===== config.mk =====
export PLATFORM = ihp-sg13g2
export DESIGN_NAME = button_conditioner
export DESIGN_NICKNAME = d
export VERILOG_FILES = /design/src/rtl/button_conditioner.sv
export SDC_FILE = /design/constraint.sdc
export NUM_CORES = 1
export LEC_CHECK = 0
export BUFFER_PORTS_ARGS = -buffer_cell sg13g2_buf_4
export CAP_MARGIN = 10
export CELL_PAD_IN_SITES_DETAIL_PLACEMENT = 2
export CELL_PAD_IN_SITES_GLOBAL_PLACEMENT = 2
export CORE_ASPECT_RATIO = 0.9
export CORE_MARGIN = 35
export CORE_UTILIZATION = 37
export DETAILED_ROUTE_END_ITERATION = 8
export GPL_ROUTABILITY_DRIVEN = 0
export HOLD_SLACK_MARGIN = 0.15
export PLACE_DENSITY = 0.8
export RECOVER_POWER = 50
export REMOVE_ABC_BUFFERS = 1
export SKIP_LAST_GASP = 1
export SLEW_MARGIN = 20
export SYNTH_ARGS = -nofsm -noshare
export SYNTH_HDL_FRONTEND = slang
export SYNTH_SLANG_ARGS = --single-unit

===== constraint.sdc =====
create_clock -name clk -period 2.7 [get_ports clk]
set_clock_uncertainty 0.15 [all_clocks]
set_input_delay 0.54 -clock clk [delete_from_list [all_inputs] [get_ports clk]]
set_output_delay 0.54 -clock clk [all_outputs]
set_load 0.03 [all_outputs]

===== src/rtl/button_conditioner.sv =====
// rtl/button_conditioner.sv - debounced, edge-detected 4-button press reporter
//
// Purpose : Synchronizes four raw push-button levels, debounces a press,
//           reports exactly one press per hold and waits for a debounced
//           release before arming again.
// Ports   : clk          - sole clock, rising edge
//           rst          - synchronous active-high reset
//           btn[3:0]     - raw asynchronous button levels, bit i = colour i
//           enable       - high while the game is awaiting player input
//           press_valid  - one-cycle pulse per accepted press
//           press_code   - index of the pressed button (valid with press_valid)
//           press_onehot - one-hot of press_code during press_valid, else 0
//           busy         - high whenever the FSM is not IDLE
//           multi_err    - one-cycle pulse when a multi-button press is rejected
// Config  : BTN_MULTI_REJECT_EN - when defined, a confirmed multi-button
//           capture raises multi_err instead of reporting the lowest button.
module button_conditioner #(
  parameter int unsigned DEBOUNCE_CYCLES = 500000
) (
  input  logic       clk,
  input  logic       rst,
  input  logic [3:0] btn,
  input  logic       enable,
  output logic       press_valid,
  output logic [1:0] press_code,
  output logic [3:0] press_onehot,
  output logic       busy,
  output logic       multi_err
);

  typedef enum logic [1:0] {
    S_IDLE     = 2'd0,
    S_DEBOUNCE = 2'd1,
    S_PRESS    = 2'd2,
    S_RELEASE  = 2'd3
  } state_t;

  localparam logic [23:0] C_TERM = 24'(DEBOUNCE_CYCLES - 1);
  localparam logic [23:0] C_MAX  = 24'hFF_FFFF;

  logic [3:0]  r_sync1;
  logic [3:0]  r_s;
  state_t      r_state;
  logic [3:0]  r_cap;
  logic [23:0] r_cnt;
  logic        r_press_valid;
  logic [1:0]  r_press_code;
  logic [3:0]  r_press_onehot;
  logic        r_busy;
  logic        r_multi_err;

  state_t      w_state_nx;
  logic [3:0]  w_cap_nx;
  logic [23:0] w_cnt_nx;
  logic [23:0] w_cnt_inc;
  logic        w_pv_nx;
  logic [1:0]  w_code_nx;
  logic [3:0]  w_onehot_nx;
  logic        w_merr_nx;
  logic [3:0]  w_low_onehot;
  logic [1:0]  w_low_idx;
  logic        w_reject;

  // Saturating increment: the counter must never wrap back to zero.
  assign w_cnt_inc = (r_cnt == C_MAX) ? r_cnt : r_cnt + 24'd1;

  // Isolate the lowest set bit of the capture (two's-complement trick).
  assign w_low_onehot = r_cap & (~r_cap + 4'd1);

  always_comb begin
    w_low_idx = 2'd0;
    if (r_cap[0])      w_low_idx = 2'd0;
    else if (r_cap[1]) w_low_idx = 2'd1;
    else if (r_cap[2]) w_low_idx = 2'd2;
    else if (r_cap[3]) w_low_idx = 2'd3;
  end

`ifdef BTN_MULTI_REJECT_EN
  assign w_reject = (r_cap & (r_cap - 4'd1)) != 4'd0;
`else
  assign w_reject = 1'b0;
`endif

  always_comb begin
    w_state_nx  = r_state;
    w_cap_nx    = r_cap;
    w_cnt_nx    = r_cnt;
    w_pv_nx     = 1'b0;
    w_code_nx   = 2'd0;
    w_onehot_nx = 4'd0;
    w_merr_nx   = 1'b0;
    case (r_state)
      S_IDLE: begin
        if (enable && (r_s != 4'd0)) begin
          w_cap_nx   = r_s;
          w_cnt_nx   = 24'd0;
          w_state_nx = S_DEBOUNCE;
        end
      end
      S_DEBOUNCE: begin
        if (!enable) begin
          w_cnt_nx   = 24'd0;
          w_state_nx = S_RELEASE;
        end else if (r_s == r_cap) begin
          if (r_cnt >= C_TERM) begin
            w_cnt_nx = 24'd0;
            if (w_reject) begin
              w_merr_nx  = 1'b1;
              w_state_nx = S_RELEASE;
            end else begin
              // Outputs are registered on the entry edge so the pulse
              // coincides with the single PRESS cycle.
              w_pv_nx     = 1'b1;
              w_code_nx   = w_low_idx;
              w_onehot_nx = w_low_onehot;
              w_state_nx  = S_PRESS;
            end
          end else begin
            w_cnt_nx = w_cnt_inc;
          end
        end else if (r_s == 4'd0) begin
          w_state_nx = S_IDLE;
        end else begin
          w_cap_nx = r_s;
          w_cnt_nx = 24'd0;
        end
      end
      S_PRESS: begin
        w_cnt_nx   = 24'd0;
        w_state_nx = S_RELEASE;
      end
      S_RELEASE: begin
        if (r_s != 4'd0) begin
          w_cnt_nx = 24'd0;
        end else if (r_cnt >= C_TERM) begin
          w_cnt_nx   = 24'd0;
          w_state_nx = S_IDLE;
        end else begin
          w_cnt_nx = w_cnt_inc;
        end
      end
      default: begin
        w_cnt_nx   = 24'd0;
        w_state_nx = S_RELEASE;
      end
    endcase
  end

  always_ff @(posedge clk) begin
    if (rst) begin
      r_sync1        <= 4'd0;
      r_s            <= 4'd0;
      r_state        <= S_RELEASE;
      r_cap          <= 4'd0;
      r_cnt          <= 24'd0;
      r_press_valid  <= 1'b0;
      r_press_code   <= 2'd0;
      r_press_onehot <= 4'd0;
      r_busy         <= 1'b1;
      r_multi_err    <= 1'b0;
    end else begin
      r_sync1        <= btn;
      r_s            <= r_sync1;
      r_state        <= w_state_nx;
      r_cap          <= w_cap_nx;
      r_cnt          <= w_cnt_nx;
      r_press_valid  <= w_pv_nx;
      r_press_code   <= w_code_nx;
      r_press_onehot <= w_onehot_nx;
      r_busy         <= (w_state_nx != S_IDLE);
      r_multi_err    <= w_merr_nx;
    end
  end

  assign press_valid  = r_press_valid;
  assign press_code   = r_press_code;
  assign press_onehot = r_press_onehot;
  assign busy         = r_busy;
  assign multi_err    = r_multi_err;

endmodule

Yosys cells after proc, flatten, opt, wreduce, memory -nomap -nowiden:

Index checks and enable logic that the tools add are counted.

* register bits after elaboration: 46
* input bits: 7
* output and inout port bits: 9
* word-level logic and storage cells: 66

* add/sub/neg operators: 2
* magnitude comparators: 1
* equality and inequality tests: 10
* muxes and demuxes: 25
* bitwise gates (word level): 6
* reductions and logical operators: 12

Operator list (number)
* 24-bit two-way mux: 7
* 24-bit one-hot mux with 4 select lines: 1
* 24-bit by 1-bit adder with 24-bit output, second input constant: 1
* 24-bit == test, second input constant: 1
* 24-bit by 19-bit >= comparator with 1-bit output, second input constant: 1
* 2-bit two-way mux: 9
* 4-bit two-way mux: 4
* 2-bit != test, second input constant: 4
* 2-bit one-hot mux with 4 select lines: 1
* 4-bit one-hot mux with 2 select lines: 1
* 7-bit OR reduction: 1
* 6-bit OR reduction: 1
* 5-bit AND reduction: 1
* 5-bit OR reduction: 1
* 4-bit by 1-bit adder with 4-bit output, second input constant: 1
* 4-bit AND: 1
* 2-bit == test, second input constant: 2
* 4-bit == test: 1
* 4-bit logical NOT: 1
* 4-bit != test, second input constant: 1
* 1-bit NOT: 4
* 4-bit NOT: 1
* 2-bit nonzero test: 2
* 4-bit nonzero test: 1
* 6 further kinds: 7

Depth between registers and ports, before layout:

Gate-level depths: netlist (run 1).

* word-level depth: 6
* mapped depth: 8
* depth with buffers taken out: 6

Worst setup path before layout (run 1):

OpenSTA, ideal clock, no wires.

* path kind: in2reg
* from: input port enable
* to: register r_cnt[9]
* library setup time: 126 ps
* arrival: 1260 ps
* data required time: 2424 ps
* slack: 1164 ps
* stages on the path: 7
* path buffers: 2
* cell sequence: a21oi_1 a221oi_1 buf_4 buf_8 nand3_1 xor2_1 nor3_2

* longest elaborated chain between the ends: 3
* elaborated cells on any way between the ends: 6
* those cells by class: eq/ne: 2; mux: 2; reduce/logical: 2

Ends and longest elaborated chain
* start, declared: RTL line 23 `input logic enable,`
* 1-bit logical AND: RTL line 94 `if (enable && (r_s != 4'd0)) begin`
* 2-bit != test (no line)
* 2-bit AND reduction (no line)
* end signal, assigned: RTL line 166 `r_cnt <= w_cnt_nx;`
* end, declared: RTL line 45 `logic [23:0] r_cnt;`

Several ways; a longest one is shown, not always the timed one.
A chain may end at the register's enable or synchronous reset.

Worst setup path in the final report (run 1):

* from: register r_cap[0]
* to: register r_cnt[13]

* longest elaborated chain between the ends: 4
* elaborated cells on any way between the ends: 6
* those cells by class: eq/ne: 2; mux: 3; reduce/logical: 1

Ends and longest elaborated chain
* start, declared: RTL line 44 `logic [3:0] r_cap;`
* start signal, assigned: RTL line 165 `r_cap <= w_cap_nx;`
* 4-bit == test *: RTL line 104 `end else if (r_s == r_cap) begin`
* 24-bit two-way mux: RTL line 104
* 24-bit two-way mux: RTL line 101 `if (!enable) begin`
* 24-bit one-hot mux with 4 select lines: RTL line 92 `case (r_state)`

Mark *: on every way between the ends. The rest lies on a longest branch, timed or not.

==> key figures, run 1 <==
Timing
  – Peak Freq: 0.519 GHz
  – Min setup slack post-route: ~0.77 ns
  – Final setup fails: 0
  – Slew @ Worst Pin: 0.438 ns
  – Sum Neg Setup Slack: 0 ns
  – Slew HR: 0.825
  – Max-fanout violation count: 0
  – Unrepaired setup endpoints after global routing: false
  – Period utilization: 0.714
  – Final Hold Fails: 0
  – Minimum clock period: 1.93 ns
  – Slew Viols, Final: 0

Logic synthesis
  – YS warnings: 1
  – Seq/Total Area, Yosys: 0.552
  – Synthesized cell area: 0.00364 sq mm
  – Cells after Synth: 194
  – Dominant synthesized flop cell: dfrbpq_1
  – FF+latch count, synth: roughly 40
  – Count of different cell masters after synthesis: 31
  – Syn Area/Cell: ~19 sq um

Clock tree
  – Clk buf depth: 2
  – CTS Hold Bufs: 4
  – CTS root buffer: buf_4
  – Num CTS Buffers: 9
  – Clock transition at the registers of the reported paths: 0.05 ns
  – TritonCTS clock tree: built
  – H-tree levels: 3
  – Clock latency on the worst-skew pair: around 0.23 ns
  – PostCTS Resize Cnt: 0
  – # clock sinks: 41
  – Setup bufs post-CTS: 0

Floorplan
  – CORE AREA: 0.00945 sq mm
  – Starting density of the core: 0.385
  – Row cnt: 24
  – I/O Pins: 16
  – DIE WIDTH: between 150 and 200 um
  – Die ar.: 0.0286 sq mm
  – Tap cell count: 0
  – Die extent in y: 164 um

Routing
  – Drt via density: 5.39
  – DRC: 0
  – Total Wirelength: 6.46 mm
  – DRT Pass-1 Iters: 4
  – DRT iter0 DRCs: 58
  – DR WL/cell: 24.0 um
  – Via count: around 1500
  – Final ANT Viol Nets: 0

Layout
  – Final Instance Area: about 0.0043 sq mm
  – Antenna diodes: 0
  – Share of post-route cells with drive strength above 1: 0.0967
  – Layout Nets: 271
  – P&R area growth vs syn: 17.1%
  – Finished Core Util: 0.451

Place
  – IO Port Bufs: 14
  – DP HPWL: 4.74 mm
  – Pre-CTS worst setup slack: between 0.7 and 0.8 ns
  – Placed inst area: 0.00409 sq mm

Setup path
  – Critical path arrival: between 1.5 and 2 ns
  – Critical path peak fanout: 8
  – Setup Crit Path Kind: reg2reg
  – Element type at the critical path end: register
  – Critical Path RT: 2.66 ns
  – Startpoint Class: register

Flow run
  – Maxcap violations: 0

GRT
  – Initial antenna violation count: 0
  – GRT overflow: 0
  – Largest net degree at the start of global routing: 9
  – Total Routing Usage GR: 0.0322
  – First-pass GRT wire length: 10.4 mm
  – Vias in the first global route: 1658

Pwr
  – Tot Pwr: 1.15 mW
  – Lkg Pwr: ~330 nW
  – Peak VDD IR: 0.00180 V
  – Cell Pwr Density: 270 mW/mm^2

Run status
  – Outcome: complete, no violations

Worst hold path
  – Hold Path Class: reg2reg
-- cells in the final DEF (no fill, tap or decap), types with 5 or more instances in the layout --
cell type	instances
buf_4	14
inv_1	15
nor3_2	10
xnor2_1	7
buf_1	19
nor2b_1	11
xor2_1	15
a21oi_1	10
nand4_1	7
nand2b_1	6
tiehi	41
dfrbpq_1	41
nand3_1	11
nand2_1	11
nor3_1	15
nor2_1	5
-- power by group --
part | total (mW) | internal (mW) | switching (mW)
logic | 0.0503 | 0.0178 | 0.0325
registers | 0.824 | 0.821 | 0.00306
clock network | 0.278 | 0.130 | 0.148
-- cells in the mapped netlist, types with 4 or more instances --
| cell | count | area, sq um |
|---|---|---|
| and2_1 | 4 | 36.3 |
| nor2_1 | 5 | 36.3 |
| a21oi_1 | 10 | 90.7 |
| dfrbpq_1 | 41 | 2010 |
| nor2b_1 | 11 | 99.8 |
| nand2_1 | 11 | 79.8 |
| nand4_1 | 7 | 76.2 |
| nand2b_1 | 6 | 54.4 |
| inv_1 | 8 | 43.5 |
| o21ai_1 | 4 | 36.3 |
| and3_1 | 4 | 50.8 |
| nand3_1 | 11 | 99.8 |
| nor3_2 | 10 | 163 |
| xor2_1 | 15 | 218 |
| nor3_1 | 15 | 136 |
| buf_1 | 5 | 36.3 |
| xnor2_1 | 7 | 102 |
-- final timing paths --
kind	to	slack [ns]	cells after the start	from
max	r_cnt[13]	0.77	7	r_cap[0]
min	press_onehot[3]	0.16	1	r_cap[2]
max reg2reg	r_cnt[13]	0.77	7	r_cap[0]
min reg2reg	press_onehot[3]	0.16	1	r_cap[2]
-- layer usage --
metal / wire, um / part of all wire / GRT usage / vias to the layer above
Metal1: - / - / - / 804
Metal2: 3670 / 0.57 / 0.0823 / 640
Metal3: 2760 / 0.43 / 0.0502 / 6
Metal4: 31 / 0.0048 / 0 / 0
Metal5: 0 / 0 / 0 / -
-- through the flow --
stage / hold slack (ns) / cells
after floorplan: 0.0932 / 225
after global placement: 0.0973 / 249
after detailed placement: 0.100 / 249
after CTS: 0.162 / 269
after global routing: 0.187 / 269
final: 0.159 / 269
-- kinds of logic (layout without fill, tap and decap cells) --
family	Yosys count	in the layout	share of synthesized area
flops	41	41	0.552
compound gates	20	20	0.0563
buf+inv	17	52	0.0429
other cells	2	42	0.00399
simple gates	92	92	0.257
xor+xnor	22	22	0.0877
-- worst max-delay path, stage by stage (launching register included) --
cell,delay (ns)
dfrbpq_1,0.25
xnor2_1,0.12
nand4_1,0.27
a221oi_1,0.39
buf_1,0.23
nand4_1,0.17
xor2_1,0.14
nor3_2,0.07
-- layout make-up --
type | instances | area (sq um)
timing repair buffer | 28 | 276
inverter | 8 | 43.5
fill | 632 | 5190
clock buffer | 9 | 131
clock inverter | 7 | 38.1
tie | 42 | 305
multi-input combinational | 134 | 1460
sequential | 41 | 2010
-- registers in the layout, summed over array words and instances (netlist names) --
signal / cells
r_sync1: 4
r_cnt: 19
r_state: 2
busy: 1
press_code: 2
r_cap: 4
press_onehot: 4
press_valid: 1
r_s: 4
Power figures use the tool's default switching activity.
==> run 2, diff against run 1 <==
==> constraint.sdc (replaced) <==
create_clock -name clk -period 2 [get_ports clk]
set_clock_uncertainty 0.15 [all_clocks]
set_input_delay 0.4 -clock clk [delete_from_list [all_inputs] [get_ports clk]]
set_output_delay 0.4 -clock clk [all_outputs]
set_load 0.03 [all_outputs]
==> run 2 against run 1 <==
  * Utilization rose by 1.1 points
  * Combinational power rose by 55%
  * Critical path type unchanged
  * Largest cell class unchanged
  * Worst setup slack got worse by 0.58 ns
  * Global-route usage fell by 0.11 points
  * Design area rose by 2.5%
==> key figures, run 2 (synthesis results as in run 1) <==
Run status
  – Outcome: complete, no violations

GRT
  – First-pass GRT wire length: approximately 10 mm
  – GRT overflow: 0
  – Vias in the first global route: 1650
  – Total Routing Usage GR: 0.0311
  – Grt Metal4 use: 0
  – Metal2 Use GR: 0.0824
  – Largest net degree at the start of global routing: 9
  – Metal3 Use GR: 0.0463
  – Initial antenna violation count: 0
  – Gr busiest metal: Metal2

Layout
  – Layout Nets: ~280
  – Largest Register: r_cnt
  – Share of post-route cells with drive strength above 1: 0.0909
  – Layout fillers: 628
  – P&R area growth vs syn: 20.0%
  – Max reg flops: 19
  – Final Instance Area: 0.00437 sq mm
  – Commonest non-fill, non-tap cells in the layout: dfrbpq_1, tiehi, buf_1
  – Antenna diodes: 0

Clock tree
  – Num CTS Buffers: 9
  – PostCTS Resize Cnt: 0
  – Clock latency on the worst-skew pair: between 0.2 and 0.25 ns
  – CTS root buffer: buf_4
  – Clock transition at the registers of the reported paths: 0.05 ns
  – # clock sinks: 41
  – TritonCTS clock tree: built
  – H-tree levels: 3
  – CTS Hold Bufs: 4
  – Clk buf depth: 2
  – Setup bufs post-CTS: 0

Floorplan
  – I/O Pins: 16
  – Starting density of the core: 0.385
  – Die extent in y: 164 um
  – Tap cell count: 0
  – Row cnt: 24
  – Die ar.: ~0.029 sq mm
  – CORE AREA: 0.00945 sq mm
  – DIE WIDTH: 175 um

Pwr
  – Sw Ratio: 0.158
  – Combinational share of power: 0.050
  – Clock power frac: 0.237
  – Lkg Pwr: 324 nW
  – Cell-internal power: 1.31 mW
  – Sw Pwr: 0.246 mW
  – Cell Pwr Density: 357 mW/mm^2
  – Sequential Power Share: 0.713
  – Peak VDD IR: 0.00904 V

Timing
  – Slew @ Worst Pin: slightly below 0.5 ns
  – Final setup fails: 0
  – Period utilization: 0.905
  – Peak Freq: 0.552 GHz
  – Min Hold Slack: between 0.15 and 0.2 ns
  – Slew HR: 0.802
  – Max-fanout violation count: 0
  – Minimum clock period: 1.81 ns
  – Sum Neg Setup Slack: 0 ns
  – Final Hold Fails: 0
  – Unrepaired setup endpoints after global routing: false
  – Min setup slack post-route: around 0.19 ns
  – Slew Viols, Final: 0

Place
  – Placed inst area: 0.00413 sq mm
  – IO Port Bufs: 14
  – DP HPWL: 4.53 mm
  – Pre-CTS worst setup slack: 0.135 ns

Routing
  – DRT Pass-1 Iters: 4
  – Drt via density: 5.49
  – Via count: between 1500 and 2000
  – Total Wirelength: 6.61 mm
  – Final ANT Viol Nets: 0
  – DR WL/cell: approximately 24 um
  – DRC: 0
  – DRT iter0 DRCs: 73

Setup path
  – R2R setup slack: 0.19 ns
  – Critical Path RT: 1.94 ns
  – Startpoint Class: register
  – FF-to-FF path depth: 7
  – Critical R2R Launch: r_cap[0]
  – Critical path arrival: between 1.5 and 2 ns
  – CP peak stage delay: 0.46 ns
  – CP max-delay cell: a221oi_1
  – Worst r2r dst: r_cnt[3]
  – Critical path peak fanout: 6
  – Cells along the critical path: xnor2_1 -> nand4_1 -> a221oi_1 -> buf_2 -> nand2_1 -> xor2_1 -> nor3_1
  – Setup Crit Path Kind: reg2reg
  – Element type at the critical path end: register

Worst hold path
  – Worst Hold Endpoint: r_cnt[18]
  – Hold path startpoint: r_cnt[18]
  – Hold Path Class: reg2reg
  – WHS Path Cells: 2

Flow run
  – Maxcap violations: 0
## run 2: through the flow
step           instances   util  power (mW)
6_report             275  0.462        1.56
3_5_place_dp         251  0.437        1.19
3_3_place_gp         251  0.437        1.19
2_1_floorplan        225      -        1.16
5_1_grt              275  0.462        1.61
4_1_cts              271  0.461        1.56
## run 2: worst max-delay path by stage
stage | slack (ns) | endpoint | start | depth (start not counted)
6_report | 0.19 | r_cnt[3] | r_cap[0] | 7
5_1_grt | 0.04 | r_cnt[16] | r_cap[0] | 7
4_1_cts | 0.14 | r_cnt[16] | r_cap[0] | 7
3_5_place_dp | 0.14 | r_cnt[4] | enable | 7
3_3_place_gp | 0.18 | r_cnt[16] | enable | 7
2_1_floorplan | 0.11 | r_cnt[11] | r_cap[0] | 6
## run 2: routing by layer
| metal | part of all wire | routed length (um) | vias up |
|---|---|---|---|
| Metal5 | 0 | 0 | - |
| Metal4 | 0.0017 | 11 | 0 |
| Metal3 | 0.41 | 2700 | 6 |
| Metal2 | 0.59 | 3890 | 689 |
| Metal1 | - | - | 814 |
## run 2: worst max-delay path, delay by kind of cell, from the launching register on
| family | cells | cell delay, ns |
|---|---|---|
| simple gates | 3 | 0.36 |
| flops | 1 | 0.25 |
| xor+xnor | 2 | 0.24 |
| buf+inv | 1 | 0.22 |
| compound gates | 1 | 0.46 |
## run 2: cell type report
class,instances,area (sq um),share of cell area
flip-flops and latches,41,2010,0.460
multi-input cells,134,1460,0.334
repair buffers,34,381,0.0872
tie cells,42,305,0.0698
clock buffers,9,131,0.0299
inverters,8,43.5,0.00997
clock inverters,7,38.1,0.00872
## run 2: power groups by stage
stage / Sequential [mW] / Clock, mW / Combinational [mW]
global placement: 1.13 / 0 / 0.0630
global route: 1.11 / 0.416 / 0.0862
finish: 1.11 / 0.370 / 0.0778
detailed placement: 1.13 / 0 / 0.0642
floorplan: 1.13 / 0 / 0.0357
CTS: 1.11 / 0.382 / 0.0699
==> run 3, diff against run 2 <==
--- a/config.mk
+++ b/config.mk
@@ -7,15 +7,13 @@
 export LEC_CHECK = 0
 export BUFFER_PORTS_ARGS = -buffer_cell sg13g2_buf_4
 export CAP_MARGIN = 10
-export CELL_PAD_IN_SITES_DETAIL_PLACEMENT = 2
-export CELL_PAD_IN_SITES_GLOBAL_PLACEMENT = 2
 export CORE_ASPECT_RATIO = 0.9
 export CORE_MARGIN = 35
 export CORE_UTILIZATION = 37
 export DETAILED_ROUTE_END_ITERATION = 8
 export GPL_ROUTABILITY_DRIVEN = 0
 export HOLD_SLACK_MARGIN = 0.15
-export PLACE_DENSITY = 0.8
+export PLACE_DENSITY = 0.61
 export RECOVER_POWER = 50
 export REMOVE_ABC_BUFFERS = 1
 export SKIP_LAST_GASP = 1
==> run 3 against run 2 <==
  * Combinational power fell by 9.5%
  * Register-to-register slack improved by 0.096 ns
  * Sequential power barely moved
  * Global-route usage fell by 0.42 points
  * Power fell by 0.96%
  * Utilization fell by 0.23 points
  * Die area did not move
  * Final cell count fell by 0.36%
  * Largest cell class unchanged
  * Highest routed layer unchanged
==> key figures, run 3 (synthesis results as in run 1) <==
Run status
  – Outcome: complete, no violations

GRT
  – First-pass GRT wire length: 8.69 mm
  – Total Routing Usage GR: 0.0269
  – Largest net degree at the start of global routing: 9
  – Initial antenna violation count: 0
  – Vias in the first global route: 1465
  – GRT overflow: 0

Clock tree
  – Clock latency on the worst-skew pair: roughly 0.23 ns
  – # clock sinks: 41
  – TritonCTS clock tree: built
  – PostCTS Resize Cnt: 0
  – Num CTS Buffers: 9
  – H-tree levels: 3
  – Clock transition at the registers of the reported paths: 0.04 ns
  – Clk buf depth: 2
  – CTS root buffer: buf_4

Setup path
  – CP startpoint: r_cap[0]
  – Critical path peak fanout: 8
  – Critical Path RT: approximately 2 ns
  – R2R setup slack: around 0.28 ns
  – Startpoint Class: register
  – Setup Crit Path Kind: reg2reg
  – Critical R2R Launch: r_cap[0]
  – Critical path arrival: 1.67 ns
  – Element type at the critical path end: register

Place
  – DP HPWL: 3.95 mm
  – IO Port Bufs: 14
  – Pre-CTS worst setup slack: about 0.28 ns
  – Placed inst area: 0.00410 sq mm

Routing
  – DRT iter0 DRCs: 34
  – Total Wirelength: 5.24 mm
  – Drt via density: 5.12
  – Via count: 1403
  – Final ANT Viol Nets: 0
  – DR WL/cell: between 15 and 20 um
  – DRC: 0
  – DRT Pass-1 Iters: 4

Timing
  – Min setup slack post-route: 0.285 ns
  – Max-fanout violation count: 0
  – Slew Viols, Final: 0
  – Unrepaired setup endpoints after global routing: false
  – Sum Neg Setup Slack: 0 ns
  – Final Hold Fails: 0
  – Min Hold Slack: between 0.15 and 0.2 ns
  – Slew @ Worst Pin: 0.451 ns
  – Period utilization: 0.858
  – Slew HR: 0.820
  – Peak Freq: 0.583 GHz
  – Final setup fails: 0
  – Minimum clock period: between 1.5 and 2 ns

Layout
  – Layout Nets: 276
  – Share of post-route cells with drive strength above 1: 0.0912
  – Largest Register: r_cnt
  – P&R area growth vs syn: 19.4%
  – Final Instance Area: ~0.0043 sq mm
  – Max reg flops: 19
  – Antenna diodes: 0
  – Layout fillers: 580
  – Commonest non-fill, non-tap cells in the layout: dfrbpq_1, tiehi, buf_1

Flow run
  – Maxcap violations: 0

Worst hold path
  – Hold Path Class: reg2reg
  – Hold path startpoint: r_cap[2]

Floorplan
  – Die extent in y: 164 um
  – Starting density of the core: 0.385
  – I/O Pins: 16
  – DIE WIDTH: 175 um
  – Tap cell count: 0
  – CORE AREA: 0.00945 sq mm
  – Row cnt: 24
  – Die ar.: between 0.02 and 0.03 sq mm

Pwr
  – Tot Pwr: between 1.5 and 2 mW
  – Peak VDD IR: 0.00324 V
  – Lkg Pwr: roughly 330 nW
  – Cell Pwr Density: 356 mW/mm^2
## run 3: stage by stage
stage	util	std cells
after CTS	0.459	270
after detailed placement	0.434	250
after global placement	0.434	250
after global routing	0.460	274
after floorplan	-	225
final	0.460	274
## run 3: path summary, 6_finish.rpt
| kind | endpoint | cells past startpoint |
|---|---|---|
| worst max-delay path | r_cnt[16] | 7 |
| worst min register to register | press_onehot[3] | 1 |
| worst max register to register | r_cnt[16] | 7 |
| worst min-delay path | press_onehot[3] | 1 |
## run 3: timing repair
item	in CTS	in global routing
hold endpoints to repair	4	4
hold buffers	4	4
setup buffers	0	0
## run 3: layout make-up
| type | instances | area [sq um] | share of cell area |
|---|---|---|---|
| flip-flops and latches | 41 | 2010 | 0.462 |
| clock buffers | 9 | 131 | 0.0301 |
| tie cells | 42 | 305 | 0.0701 |
| clock inverters | 7 | 38.1 | 0.00877 |
| multi-input cells | 134 | 1460 | 0.336 |
| inverters | 8 | 43.5 | 0.0100 |
| repair buffers | 33 | 359 | 0.0827 |
## run 3: per-layer routing
| metal | GRT usage | wire (um) | vias to the layer above |
|---|---|---|---|
| Metal3 | 0.0430 | 2320 | 9 |
| Metal1 | - | - | 814 |
| Metal4 | 0 | 49 | 0 |
| Metal5 | 0 | 0 | - |
| Metal2 | 0.0675 | 2870 | 580 |
## run 3: power breakdown
part	internal (mW)	switching, mW
sequential	1.11	0.00372
combinational	0.0293	0.0411
clock	0.175	0.187
## run 3: worst max-delay path, stage by stage (launching register included)
cell	delay (ns)
dfrbpq_1	0.25
xnor2_1	0.12
nand4_1	0.16
a221oi_1	0.36
buf_2	0.21
nand4_1	0.13
xor2_1	0.13
nor3_2	0.07
